**config.mk**
```make
export PLATFORM = asap7
export DESIGN_NAME = fetch_stage
export DESIGN_NICKNAME = d
export VERILOG_FILES = /design/src/rtl/fetch_stage_pkg.sv /design/src/rtl/fetch_stage_fd_reg.sv /design/src/rtl/fetch_stage.sv
export SDC_FILE = /design/constraint.sdc
export NUM_CORES = 1
export LEC_CHECK = 0
export BUFFER_PORTS_ARGS = -buffer_cell BUFx2_ASAP7_75t_R
export CORE_MARGIN = 1
export CORE_UTILIZATION = 55
export CORNER = TC
export DETAILED_ROUTE_END_ITERATION = 7
export PLACE_DENSITY_LB_ADDON = 0.15
export SKIP_LAST_GASP = 1
export SLEW_MARGIN = 0
export SYNTH_ARGS = -nofsm -noshare
export SYNTH_HDL_FRONTEND = slang
export SYNTH_HIERARCHICAL = 1
export SYNTH_MINIMUM_KEEP_SIZE = 0
export SYNTH_SLANG_ARGS = --single-unit
```
**constraint.sdc**
```tcl
# times in ps, capacitances in fF
create_clock -name clk -period 397 [get_ports clk]
set_clock_uncertainty 20 [all_clocks]
set_input_delay 0 -clock clk [delete_from_list [all_inputs] [get_ports clk]]
set_output_delay 0 -clock clk [all_outputs]
set_load 1 [all_outputs]
```
**src/rtl/fetch_stage_pkg.sv**
```systemverilog
// rtl/fetch_stage_pkg.sv - shared types and defaults for the instruction-fetch stage
package fetch_stage_pkg;

  typedef enum logic [1:0] {
    FS_REQ  = 2'd0,
    FS_WAIT = 2'd1,
    FS_HELD = 2'd2
  } fetch_state_t;

  localparam logic [31:0] DEFAULT_RESET_PC  = 32'h0000_3000;
  localparam logic [31:0] DEFAULT_NOP_INSTR = 32'h0000_0000;

  typedef struct packed {
    logic [31:0] instr;
    logic [31:0] pc;
    logic        valid;
  } fd_t;

endpackage

```
**src/rtl/fetch_stage_fd_reg.sv**
```systemverilog
// rtl/fetch_stage_fd_reg.sv - F/D pipeline register with enable and synchronous reset
module fd_reg
  import fetch_stage_pkg::*;
#(
  parameter logic [31:0] NOP_INSTR = DEFAULT_NOP_INSTR
) (
  input  logic clk,
  input  logic reset,
  input  logic en,
  input  fd_t  d,
  output fd_t  q
);

  always_ff @(posedge clk) begin
    if (reset) begin
      q <= '{instr: NOP_INSTR, pc: 32'h0, valid: 1'b0};
    end else if (en) begin
      q <= d;
    end
  end

endmodule

```
**src/rtl/fetch_stage.sv**
```systemverilog
// rtl/fetch_stage.sv - MIPS fetch stage: PC_F, single-outstanding IM handshake, F/D register
module fetch_stage
  import fetch_stage_pkg::*;
#(
  parameter logic [31:0] RESET_PC  = DEFAULT_RESET_PC,
  parameter logic [31:0] NOP_INSTR = DEFAULT_NOP_INSTR
) (
  input  logic        clk,
  input  logic        reset,
  input  logic [31:0] npc,
  input  logic        stall_D,
  output logic [31:0] PC_F,
  output logic        im_req,
  output logic [31:0] im_addr,
  input  logic [31:0] im_rdata,
  input  logic        im_rvalid,
  output logic [31:0] instr_D,
  output logic [31:0] PC_D,
  output logic        valid_D,
  output logic        fetch_busy
);

  fetch_state_t state, state_next;
  logic         drop_pending;
  logic [31:0]  hold_buf;
  logic         ready;
  logic         advance;
  fd_t          fd_d;
  fd_t          fd_q;

  assign ready      = (state == FS_WAIT && im_rvalid && !drop_pending) || (state == FS_HELD);
  assign fetch_busy = !ready;
  assign advance    = ready && !stall_D && !reset;

  // A request left in flight by reset must drain before S_REQ may issue again,
  // otherwise two requests would be outstanding and the stale word mistaken for new.
  always_ff @(posedge clk) begin
    if (reset) begin
      state        <= FS_REQ;
      drop_pending <= (state == FS_WAIT || drop_pending) && !im_rvalid;
    end else begin
      state <= state_next;
      if (im_rvalid) drop_pending <= 1'b0;
    end
  end

  always_ff @(posedge clk) begin
    if (reset) begin
      PC_F     <= RESET_PC;
      hold_buf <= 32'h0;
    end else begin
      if (advance) PC_F <= npc;
      if (state == FS_WAIT && im_rvalid && !drop_pending && stall_D) hold_buf <= im_rdata;
    end
  end

  always_comb begin
    state_next = state;
    case (state)
      FS_REQ:  if (!drop_pending) state_next = FS_WAIT;
      FS_WAIT: begin
        if (im_rvalid) begin
          if (drop_pending) state_next = FS_REQ;
          else if (stall_D) state_next = FS_HELD;
        end
      end
      FS_HELD: if (advance) state_next = FS_WAIT;
      default: state_next = FS_REQ;
    endcase
  end

  always_comb begin
    im_req  = 1'b0;
    im_addr = PC_F;
    case (state)
      FS_REQ:  im_req = !drop_pending && !reset;
      FS_WAIT, FS_HELD: begin
        if (advance) begin
          im_req  = 1'b1;
          im_addr = npc;
        end
      end
      default: im_req = 1'b0;
    endcase
  end

  assign fd_d = '{instr: (state == FS_HELD) ? hold_buf : im_rdata, pc: PC_F, valid: 1'b1};

  fd_reg #(.NOP_INSTR(NOP_INSTR)) u_fd_reg (
    .clk   (clk),
    .reset (reset),
    .en    (advance),
    .d     (fd_d),
    .q     (fd_q)
  );

  assign instr_D = fd_q.instr;
  assign PC_D    = fd_q.pc;
  assign valid_D = fd_q.valid;

endmodule

```
## Yosys cells after proc, flatten, opt, wreduce, memory -nomap -nowiden

Cells that the tools add are included.

- Word-level logic and storage cells: 44
- Output and inout bits: 131
- Register bits after elaboration: 132
- Input bits: 68

- Mux-type cells: 13
- Reduce and logical (&&, ||, !) cells: 18
- Equal/unequal tests: 6

Operators with widths:

| cell | count |
|---|---|
| $mux 32 | 3 |
| $mux 2 | 5 |
| $logic_and 1x1->1 | 7 |
| $ne 2x2->1 const B | 3 |
| $pmux 2 s3 | 1 |
| $logic_not 1->1 | 5 |
| $reduce_and 4->1 | 1 |
| $mux 1 | 3 |
| $ne 3x3->1 const B | 1 |
| $eq 2x1->1 const B | 1 |
| $eq 2x2->1 const B | 1 |
| $logic_not 2->1 | 1 |
| $logic_or 1x1->1 | 2 |
| $pmux 1 s2 | 1 |
| $reduce_bool 2->1 | 1 |
| $reduce_or 2->1 | 1 |

## Longest topological paths before layout

Gate-level depths: netlist of the first run.

- Depth after elaboration: 8
- Gate-level depth with buffers: 9
- Gate-level depth less buffers: 6

## Modules after synthesis

The synthesis of the first run kept the hierarchy.

Modules (own cells, without submodules):

| module | cells an instance | seq. area each (sq um) | instances | area an instance (sq um) |
|---|---|---|---|---|
| fetch_stage | 539 | 19.537 | 1 | 63.408 |
| fd_reg | 346 | 18.954 | 1 | 43.288 |

## Worst setup path after synthesis of the first run

OpenSTA, ideal clock, no wires.

- Path type: register to register
- Start point: register state[1]
- End point: register u_fd_reg/q[17] (netlist name)
- Required time: 355.7 ps
- Cell stages (with the launch flop): 10
- Clock period less this slack: 322.9 ps
- Setup slack: 74.1 ps
- Setup time: 21.3 ps
- Arrival: 281.7 ps
- Buffers on the path: 4
- Cell sequence: DFFHQNx1 > INVx1 > AND2x2 > OA21x2 > BUFx6f > BUFx6f > BUFx12f > BUFx6f > OR2x2 > AOI21x1

- Cells in the longest elaborated chain, start to end: 6
- Elaborated cells on any way between the ends: 7
- Those cells by class: eq/ne: 2; reduce/logical: 5

RTL lines:

| item | RTL line | source |
|---|---|---|
| start, declared | fetch_stage.sv:23 | `fetch_state_t state, state_next;` |
| start signal, assigned | fetch_stage.sv:42 | `state <= state_next;` |
| $eq 2x1->1 | fetch_stage.sv:31 | `assign ready = (state == FS_WAIT && im_rvalid && !drop_pending) \|\| (state == FS_HELD);` |
| $logic_and 1x1->1 (2 in a row) | fetch_stage.sv:31 |  |
| $logic_or 1x1->1 (*) | fetch_stage.sv:31 |  |
| $logic_and 1x1->1 (*) (2 in a row) | fetch_stage.sv:33 | `assign advance = ready && !stall_D && !reset;` |
| named net advance | fetch_stage.sv:27 | `logic advance;` |
| end signal, assigned | fetch_stage_fd_reg.sv:16 | `q <= '{instr: NOP_INSTR, pc: 32'h0, valid: 1'b0};` |
| end, declared | fetch_stage_fd_reg.sv:11 | `output fd_t q` |

Mark *: on every way through the listed nets, which the timed path passes. The rest lies on a longest branch.
A chain may end at the register's enable or synchronous reset.

## Worst setup path in the final report of the first run

- Start point: register state[1]
- End point: output im_req

- Cells in the longest elaborated chain, start to end: 8
- Elaborated cells on any way between the ends: 11
- Those cells by class: eq/ne: 2; mux: 2; reduce/logical: 7

RTL lines:

| item | RTL line | source |
|---|---|---|
| $eq 2x1->1 | fetch_stage.sv:31, fetch_stage.sv:75 |  |
| $logic_and 1x1->1 (2 in a row) | fetch_stage.sv:31 |  |
| $logic_or 1x1->1 | fetch_stage.sv:31 |  |
| $logic_and 1x1->1 (2 in a row) | fetch_stage.sv:33 |  |
| $mux 1 | fetch_stage.sv:78 | `if (advance) begin` |
| $pmux 1 s2 (*) | fetch_stage.sv:75 | `case (state)` |
| end, declared | fetch_stage.sv:13 | `output logic im_req,` |

Every way passes the cells marked *; elsewhere a longest branch is shown, timed or not.

==> results of run 1 <==
-- area by class of cell --
class                      instances  area [um^2]  area share [%]
inverter                         108         4.75            3.24
sequential                       132         38.5            26.2
clock buffer                      25         4.93            3.36
timing repair buffer             559         41.5            28.3
tap                              102         2.97            2.03
multi-input combinational        539         53.8            36.6
tie                                1       0.0437          0.0298
clock inverter                     5        0.394           0.268
-- per-stage QoR --
stage | utilization (%) | setup TNS, ps | setup slack, ps | instances
finish | 76.8 | -25.5 | -25.5 | 1471
global route | 76.8 | -2.99 | -2.99 | 1471
CTS | 72.3 | 0 | 13.6 | 1352
detailed placement | 60.8 | 0 | 79.5 | 1094
global placement | 60.8 | 0 | 82.9 | 1094
floorplan | - | 0 | 74.1 | 885
-- layer usage --
| metal | up-vias | part of all wire (%) |
|---|---|---|
| M1 | 3831 | - |
| M5 | 0 | 4.9 |
| M7 | - | 0 |
| M3 | 571 | 51 |
| M2 | 4990 | 35 |
| M6 | 0 | 0 |
| M4 | 134 | 9.4 |
-- flip-flops by register name (all words and copies together), names as in the netlist --
name          cells
hold_buf         32
PC_F             32
state             2
drop_pending      1
u_fd_reg/q       65
-- report_power, final --
| group | switching [mW] | internal, mW |
|---|---|---|
| Combinational | 0.103 | 0.107 |
| Clock | 0.162 | 0.259 |
| Sequential | 0.0129 | 0.423 |
| Total | 0.277 | 0.789 |
-- path summary, 6_finish.rpt --
path / startpoint / to / slack (ps) / cells after the start
setup / recovery: state[1] / im_req / -25 / 6
hold / removal: reset / u_fd_reg/q[15] / -3 / 5
setup reg to reg: state[1] / u_fd_reg/q[51] / 24 / 7
hold reg to reg: u_fd_reg/q[20] / u_fd_reg/q[20] / 47 / 2
-- kinds of logic (layout without fill, tap and decap cells) --
family,Yosys count,count (layout)
and+or+nand+nor,335,335
AOI/OAI and AO/OA,204,204
buffers and inverters,213,697
DFF,132,132
other,1,1
-- timing repair --
action,CTS,global route
resized for setup,1,0
pin swaps,0,1
endpoints found under the setup margin,1,11
endpoints found under the hold margin,132,57
setup buffers,0,0
hold buffers,228,119
-- placed cells by master, fill, tap and decap left out, types with 8 or more instances in the layout --
cell      instances
BUFx3             8
INVx1           106
DFFHQNx1        132
AO21x1           40
NOR2x1           66
OR3x1            36
OR2x2            66
BUFx2           545
BUFx10           22
OA211x2          37
AO32x1           24
AND4x1           26
OAI22x1          31
AOI21x1          66
NAND2x1         125
-- critical path, delay by kind of cell, from the launching register on --
| kind | cells | cell delay [ps] |
|---|---|---|
| simple gates | 2 | 80 |
| compound gates | 1 | 28 |
| flops | 1 | 68 |
| buf+inv | 3 | 89 |
==> out/metrics.csv, run 1 <==
stage,metric,value,unit
yosys,Synth Cell Area,107,um^2
final_layout,Nets,1426,
final_layout,layout cell share with drive strength beyond 1,51.4,%
yosys,post-synthesis xor/xnor area fraction,0,%
sta,Fmax achieved,2.37,GHz
drt,M2 Routed Length,925,um
drt,M3 WL post-DR,1.35,mm
power_and_ir_drop,maximum VDD drop,0.00333,V
grt,GRT Max-Usage Layer,M2,
clocking,CTS tree,done,
floorplanning,Ports,199,
worst_setup_path,Worst EP arrival,402,ps
sta,fin crit period,422,ps
yosys,synth warn,33,
final_layout,"Design Area, Final",147,um^2
final_layout,Layout Area Growth over Synthesis,37.6,%
clocking,CTS Buffer Depth,2,
sta,slew of the pin with the lowest slew margin,357,ps
yosys,post-synthesis simple-gate area fraction,28.1,%
worst_setup_path,startpoint types,flop,
drt,Starting DRT DRC Count,264,
clocking,CTS Buf Count,17,
flow_run,number of max-cap violations,0,
clocking,insertion delay to the later sink of the worst-skew pair,83,ps
sta,fin. max-slew vios,25,
grt,GR M3 Demand/Resource,25.5,%
placed_design,hpwl dp,1.48,mm
yosys,"Top FF cell, synth",DFFHQNx1,
floorplanning,DIE HEIGHT,15.9,um
outcome,failing checks,"hold timing, slew limit, setup timing",
placed_design,final RePlAce weighted congestion,0.538,
yosys,largest family of logic cells by synthesized area,simple AND/OR/NAND/NOR gates,
floorplanning,Die ar.,254,um^2
grt,M2 GRT Util,25.9,%
drt,total detailed-routing wirelength,2.66,mm
floorplanning,row count,51,
yosys,syn avg cell area,0.121,um^2
drt,M4 wire len,249,um
yosys,post-synthesis compound-gate area fraction,22.3,%
yosys,post-synth net total,953,
hold_path,Hold Crit Class,input pin to flop,
placed_design,Area after DPL,116,um^2
floorplanning,core area,191,um^2
floorplanning,initial core utilization,55.8,%
grt,total grt overflow,0,
drt,ANT nets after route,0,
yosys,top-count cell post-synth,DFFHQNx1,
drt,number of remaining DRC errors,0,
drt,vias per cell,6.48,
grt,first-pass GRT wire length,4.00,mm
sta,Tcrit/Tclk final,106,%
worst_setup_path,CP peak stage delay,68,ps
sta,max_slew headroom,-11.7,%
drt,Pre-antenna DRT Iters,4,
grt,largest net degree at the start of global routing,87,
sta,unrepaired setup endpoints after global routing,yes,
yosys,Synth area leaders,"DFFHQNx1, NAND2x1, AOI21x1",
final_layout,diode count,0,
final_layout,Fill cells,921,
worst_setup_path,CP max FO,86,
placed_design,number of port buffers,198,
clocking,H-tree Lvls,4,
sta,worst hold slack,-2.54,ps
worst_setup_path,Required @ worst endpoint,377,ps
worst_setup_path,Setup crit end kind,output pin,
grt,total track usage,12.2,%
worst_setup_path,"Slowest-stage cell, CP",DFFHQNx1,
power_and_ir_drop,leakage power,150,nW
clocking,clock root cell,BUFx4,
sta,final setup margin,-25.5,ps
drt,average wire per standard cell,1.81,um
yosys,post-synthesis adder-cell area fraction,0,%
worst_setup_path,Crit Path Category,flop to output pin,
floorplanning,chip width,15.9,um
sta,Final setup viols,1,
clocking,clk sinks,132,
grt,GR Util M4,3.55,%
yosys,Synth top area share,36.1,%
clocking,Worst-path clk slew,14,ps
outcome,outcome,finished with violations,
yosys,synth cell count leaders,"DFFHQNx1, NAND2x1, INVx1",
drt,vias,9526,
yosys,"FF+latch count, synth",132,
grt,vias in the first global route,8477,
yosys,cells after synthesis,885,
worst_setup_path,"critical path, cell by cell",INVx2 > AND2x2 > OA21x2 > BUFx10 > OR2x2 > BUFx2,
yosys,largest area contributor in the netlist,DFFHQNx1,
sta,Fin. Hold Viols,6,
power_and_ir_drop,PD cells,7270,nW/um^2
yosys,"Seq/Total Area, Yosys",36.1,%
yosys,ys async rst share,0,%
power_and_ir_drop,Design Power,1.07,mW
yosys,synth unique cells,28,
Note: power is estimated with default switching activity, not from simulation.
==> run 2, diff against run 1 <==
--- a/config.mk
+++ b/config.mk
@@ -10,7 +10,7 @@
 export CORE_UTILIZATION = 55
 export CORNER = TC
 export DETAILED_ROUTE_END_ITERATION = 7
-export PLACE_DENSITY_LB_ADDON = 0.15
+export PLACE_DENSITY = 0.82
 export SKIP_LAST_GASP = 1
 export SLEW_MARGIN = 0
 export SYNTH_ARGS = -nofsm -noshare
==> run 2 against run 1 <==
Net effect: the flow finishes with violations (setup timing); power grew 8.7%; non-clock buffer count shrank 4; critical path type unchanged; worst setup slack gained 10 ps; critical endpoint unchanged; critical path depth is the same; clock power grew 21%; design area grew 1.2%.
==> out/metrics.csv, run 2 (same netlist as run 1, synthesis figures left out) <==
stage,metric,value,unit
clocking,CTS Buf Count,17,
final_layout,Reg with most FFs,u_fd_reg/q,
worst_setup_path,Worst EP arrival,392,ps
placed_design,hpwl dp,1.49,mm
floorplanning,row count,51,
worst_setup_path,R2R Setup Slk,23,ps
outcome,outcome,finished with violations,
drt,vias,9752,
sta,Tcrit/Tclk final,104,%
power_and_ir_drop,Design Power,1.16,mW
floorplanning,Die ar.,254,um^2
sta,unrepaired setup endpoints after global routing,yes,
placed_design,pre-CTS WS,71.8,ps
worst_setup_path,CP max FO,108,
sta,Fin. Hold Viols,0,
sta,final setup margin,-15.1,ps
drt,Starting DRT DRC Count,258,
sta,Fmax achieved,2.43,GHz
drt,vias per cell,6.64,
clocking,clk sinks,132,
drt,M3 WL post-DR,1.49,mm
drt,Pre-antenna DRT Iters,4,
drt,M2 Routed Length,934,um
drt,M4 wire len,334,um
final_layout,"commonest cells after routing, fill and taps aside","BUFx2, DFFHQNx1, NAND2x1",
floorplanning,initial core utilization,55.8,%
drt,number of remaining DRC errors,0,
placed_design,final RePlAce weighted congestion,0.543,
worst_setup_path,startpoint types,flop,
power_and_ir_drop,maximum VDD drop,0.00397,V
sta,setup tns final,-15.1,ps
drt,average wire per standard cell,1.95,um
grt,first-pass GRT wire length,4.18,mm
clocking,CTS Buffer Depth,2,
final_layout,Fill cells,799,
floorplanning,DIE HEIGHT,15.9,um
clocking,insertion delay to the later sink of the worst-skew pair,83,ps
sta,fin crit period,412,ps
final_layout,largest registers,"u_fd_reg/q (65), PC_F (32), hold_buf (32)",
power_and_ir_drop,leakage power,152,nW
clocking,clock root cell,BUFx4,
placed_design,number of port buffers,198,
worst_setup_path,Buf/Inv on CP,3,
worst_setup_path,Setup crit end kind,output pin,
worst_setup_path,Worst path top cell family by delay,buffers and inverters,
drt,ANT nets after route,0,
final_layout,Layout Area Growth over Synthesis,39.3,%
final_layout,layout cell share with drive strength beyond 1,51.5,%
final_layout,FF+latch area,38.5,um^2
final_layout,"Design Area, Final",149,um^2
hold_path,Hold Crit Class,input pin to flop,
final_layout,"most common cell after layout, fill and taps aside",BUFx2,
grt,total grt overflow,0,
sta,slew of the pin with the lowest slew margin,205,ps
sta,fin. max-slew vios,0,
clocking,H-tree Lvls,4,
final_layout,diode count,0,
worst_setup_path,Required @ worst endpoint,377,ps
drt,total detailed-routing wirelength,2.86,mm
sta,max_slew headroom,35.9,%
placed_design,Area after DPL,116,um^2
final_layout,area of the multi-input gates,53.8,um^2
worst_setup_path,CP peak stage delay,69,ps
final_layout,Nets,1422,
clocking,Worst-path clk slew,15,ps
worst_setup_path,Crit Path Category,flop to output pin,
worst_setup_path,"critical path, cell by cell",INVx2 > AND2x4 > OA21x2 > BUFx24 > OR2x2 > BUFx2,
outcome,failing checks,setup timing,
grt,total track usage,12.9,%
flow_run,number of max-cap violations,0,
final_layout,max FFs per register,65,
power_and_ir_drop,PD cells,7800,nW/um^2
floorplanning,chip width,15.9,um
grt,largest net degree at the start of global routing,109,
grt,vias in the first global route,8793,
floorplanning,Ports,199,
worst_setup_path,"Slowest-stage cell, CP",DFFHQNx1,
clocking,CTS tree,done,
floorplanning,core area,191,um^2
sta,Final setup viols,1,
==> run 2: changes by cell type in the layout (fill, tap and decap cells not counted), sizes merged <==
cell,previous run,this run
BUF,584,580
CKINVDC,0,2
==> run 2: tightest hold or removal path: stages <==
cell	delay [ps]
BUFx2	13
BUFx2	16
BUFx3	26
BUFx6f	43
AOI21x1	17
==> run 2: per-stage QoR <==
stage	hold slack [ps]	utilization [%]	std cells
5_1_grt	1.63	77.8	1469
6_report	2.07	77.8	1469
2_1_floorplan	-25.3	-	885
3_5_place_dp	-3.17	60.7	1092
3_3_place_gp	-3.81	60.7	1092
4_1_cts	-55.2	73.1	1350
==> run 2: per-layer routing <==
metal | share of wire [%] | up-vias | GRT usage [%]
M5 | 3.7 | 0 | 4.05
M3 | 52 | 764 | 27.7
M1 | - | 3825 | -
M7 | 0 | - | 0
M4 | 12 | 130 | 4.32
M6 | 0 | 0 | 0
M2 | 33 | 5033 | 26.2
==> run 2: final cells by class <==
cell class                 count  area share (%)
multi-input combinational    539            36.2
sequential                   132            25.9
timing repair buffer         555            27.9
tap                          102            2.00
clock buffer                  25            3.99
tie                            1          0.0294
clock inverter                 7           0.755
inverter                     108            3.20
==> run 2: worst paths after layout <==
kind	startpoint	to	cells past startpoint
setup / recovery	state[1]	im_req	6
hold / removal	reset	u_fd_reg/q[6]	5
setup reg to reg	state[1]	u_fd_reg/q[45]	7
hold reg to reg	u_fd_reg/q[29]	u_fd_reg/q[29]	2
==> run 2: power breakdown <==
group	internal [mW]	switching (mW)
Clock	0.329	0.181
Combinational	0.109	0.105
Sequential	0.422	0.0135
Total	0.860	0.300
==> run 2: what timing repair did <==
action / 4_1_cts / 5_1_grt
pin swaps: 0 / 1
resized for setup: 1 / 6
setup buffers: 0 / 3
setup endpoints to repair: 3 / 33
hold buffers: 226 / 116
endpoints found under the hold margin: 113 / 63
==> run 3, diff against run 2 <==
--- a/config.mk
+++ b/config.mk
@@ -6,11 +6,13 @@
 export NUM_CORES = 1
 export LEC_CHECK = 0
 export BUFFER_PORTS_ARGS = -buffer_cell BUFx2_ASAP7_75t_R
+export CELL_PAD_IN_SITES_DETAIL_PLACEMENT = 1
+export CELL_PAD_IN_SITES_GLOBAL_PLACEMENT = 1
 export CORE_MARGIN = 1
-export CORE_UTILIZATION = 55
+export CORE_UTILIZATION = 42
 export CORNER = TC
 export DETAILED_ROUTE_END_ITERATION = 7
-export PLACE_DENSITY = 0.82
+export PLACE_DENSITY_LB_ADDON = 0.1
 export SKIP_LAST_GASP = 1
 export SLEW_MARGIN = 0
 export SYNTH_ARGS = -nofsm -noshare
==> run 3 against run 2 <==
Net effect: the flow now finishes without violations; global-route usage shrank 1.9 points; hold slack better by 1.3 ps; sequential power about the same; final cell count up 1.6%.
==> out/metrics.csv, run 3 (same netlist as run 1, synthesis figures left out) <==
stage,metric,value,unit
clocking,CTS Buffer Depth,2,
clocking,clock root cell,BUFx4,
placed_design,pre-CTS WS,57.6,ps
drt,M4 wire len,182,um
worst_setup_path,Buf/Inv on CP,4,
clocking,CTS Buf Count,17,
worst_setup_path,"Slowest-stage cell, CP",DFFHQNx2,
worst_setup_path,"critical path, cell by cell",BUFx3 > BUFx3 > NAND2x1 > BUFx6f > NOR2x1 > AO21x1 > NAND2x1 > AOI21x1 > BUFx2,
final_layout,"most common cell after layout, fill and taps aside",BUFx2,
power_and_ir_drop,maximum VDD drop,0.00283,V
sta,Fin. Hold Viols,0,
sta,Tcrit/Tclk final,98.1,%
drt,vias,9645,
sta,worst hold slack,3.35,ps
power_and_ir_drop,PD cells,7460,nW/um^2
clocking,insertion delay to the later sink of the worst-skew pair,85,ps
sta,Final setup viols,0,
floorplanning,Die ar.,322,um^2
placed_design,final RePlAce weighted congestion,0.528,
final_layout,max FFs per register,65,
clocking,H-tree Lvls,4,
grt,first-pass GRT wire length,4.53,mm
grt,total grt overflow,0,
drt,Starting DRT DRC Count,176,
placed_design,number of port buffers,198,
grt,vias in the first global route,8888,
sta,fin. max-slew vios,0,
floorplanning,chip width,17.9,um
hold_path,Hold Crit Class,input pin to flop,
floorplanning,row count,58,
final_layout,largest registers,"u_fd_reg/q (65), PC_F (32), hold_buf (32)",
power_and_ir_drop,Design Power,1.11,mW
worst_setup_path,Setup crit end kind,flop,
worst_setup_path,Worst EP arrival,446,ps
worst_setup_path,CP max FO,94,
final_layout,layout cell share with drive strength beyond 1,51.9,%
drt,M2 Routed Length,1.18,mm
drt,Pre-antenna DRT Iters,3,
grt,largest net degree at the start of global routing,95,
sta,unrepaired setup endpoints after global routing,yes,
drt,M3 WL post-DR,1.67,mm
outcome,outcome,"finished, final reports clean",
worst_setup_path,Required @ worst endpoint,454,ps
drt,number of remaining DRC errors,0,
worst_setup_path,CP peak stage delay,66,ps
worst_setup_path,Worst path top cell family by delay,buffers and inverters,
sta,Fmax achieved,2.57,GHz
final_layout,Layout Area Growth over Synthesis,39.4,%
power_and_ir_drop,leakage power,153,nW
sta,final setup margin,7.69,ps
final_layout,Nets,1431,
clocking,Worst-path clk slew,16,ps
drt,average wire per standard cell,2.10,um
worst_setup_path,startpoint types,flop,
sta,max_slew headroom,27.7,%
clocking,clk sinks,132,
sta,slew of the pin with the lowest slew margin,231,ps
final_layout,Reg with most FFs,u_fd_reg/q,
sta,fin crit period,389,ps
worst_setup_path,Crit Path Category,flop to flop,
final_layout,Fill cells,2031,
flow_run,number of max-cap violations,0,
floorplanning,core area,249,um^2
floorplanning,DIE HEIGHT,17.9,um
placed_design,hpwl dp,1.65,mm
floorplanning,Ports,199,
final_layout,diode count,0,
final_layout,"commonest cells after routing, fill and taps aside","BUFx2, DFFHQNx1, NAND2x1",
drt,total detailed-routing wirelength,3.13,mm
floorplanning,initial core utilization,42.9,%
drt,ANT nets after route,0,
grt,total track usage,10.9,%
drt,vias per cell,6.46,
clocking,CTS tree,done,
## run 3: final timing paths
path	from	end	slack [ps]	depth (start not counted)
hold / removal	npc[1]	PC_F[1]	3	6
setup / recovery	state[0]	u_fd_reg/q[37]	8	9
setup reg to reg	state[0]	u_fd_reg/q[37]	8	9
hold reg to reg	u_fd_reg/q[9]	u_fd_reg/q[9]	47	2
## run 3: worst reg2reg max path, stage delays in order (launching register included)
cell and delay, ps:
DFFHQNx2 66, BUFx3 25, BUFx3 22, NAND2x1 19, BUFx6f 52, NOR2x1 92
AO21x1 30, NAND2x1 15, AOI21x1 14, BUFx2 28
## run 3: what timing repair did
item,4_1_cts,5_1_grt
pin swaps,1,4
setup endpoints to repair,34,31
setup buffers,2,8
gates cloned,1,0
hold endpoints to repair,132,55
hold buffers,232,112
resized for setup,2,4
## run 3: per-stage QoR
| step | setup TNS, ps | std cells | utilization (%) | area (um^2) |
|---|---|---|---|---|
| after detailed placement | 0 | 1105 | 46.8 | 116 |
| after floorplan | 0 | 885 | - | 107 |
| after CTS | 0 | 1372 | 56.2 | 140 |
| after global routing | -66.5 | 1492 | 59.8 | 149 |
| after global placement | 0 | 1105 | 46.8 | 116 |
| final | 0 | 1492 | 59.8 | 149 |
## run 3: final cells by class
type,count,area (um^2),area share (%)
Clock buffer,25,5.26,3.54
Clock inverter,7,0.627,0.421
Inverter,108,4.77,3.20
Multi-Input combinational cell,539,53.8,36.2
Sequential cell,132,38.5,25.9
Tap cell,116,3.38,2.27
Tie cell,1,0.0437,0.0294
Timing Repair Buffer,564,42.3,28.5
## run 3: power by group
group	total (mW)	switching [mW]	leakage, nW	internal, mW
Combinational	0.216	0.106	115	0.110
Clock	0.458	0.174	8.64	0.284
Sequential	0.435	0.0134	29.1	0.422
## run 3: routing by layer
metal	vias to the layer above	part of all wire [%]	GRT usage, %
M4	124	5.8	2.79
M5	0	3.2	2.91
M6	0	0	0
M7	-	0	0
M2	5237	38	23.1
M3	441	53	24.1
M1	3843	-	-
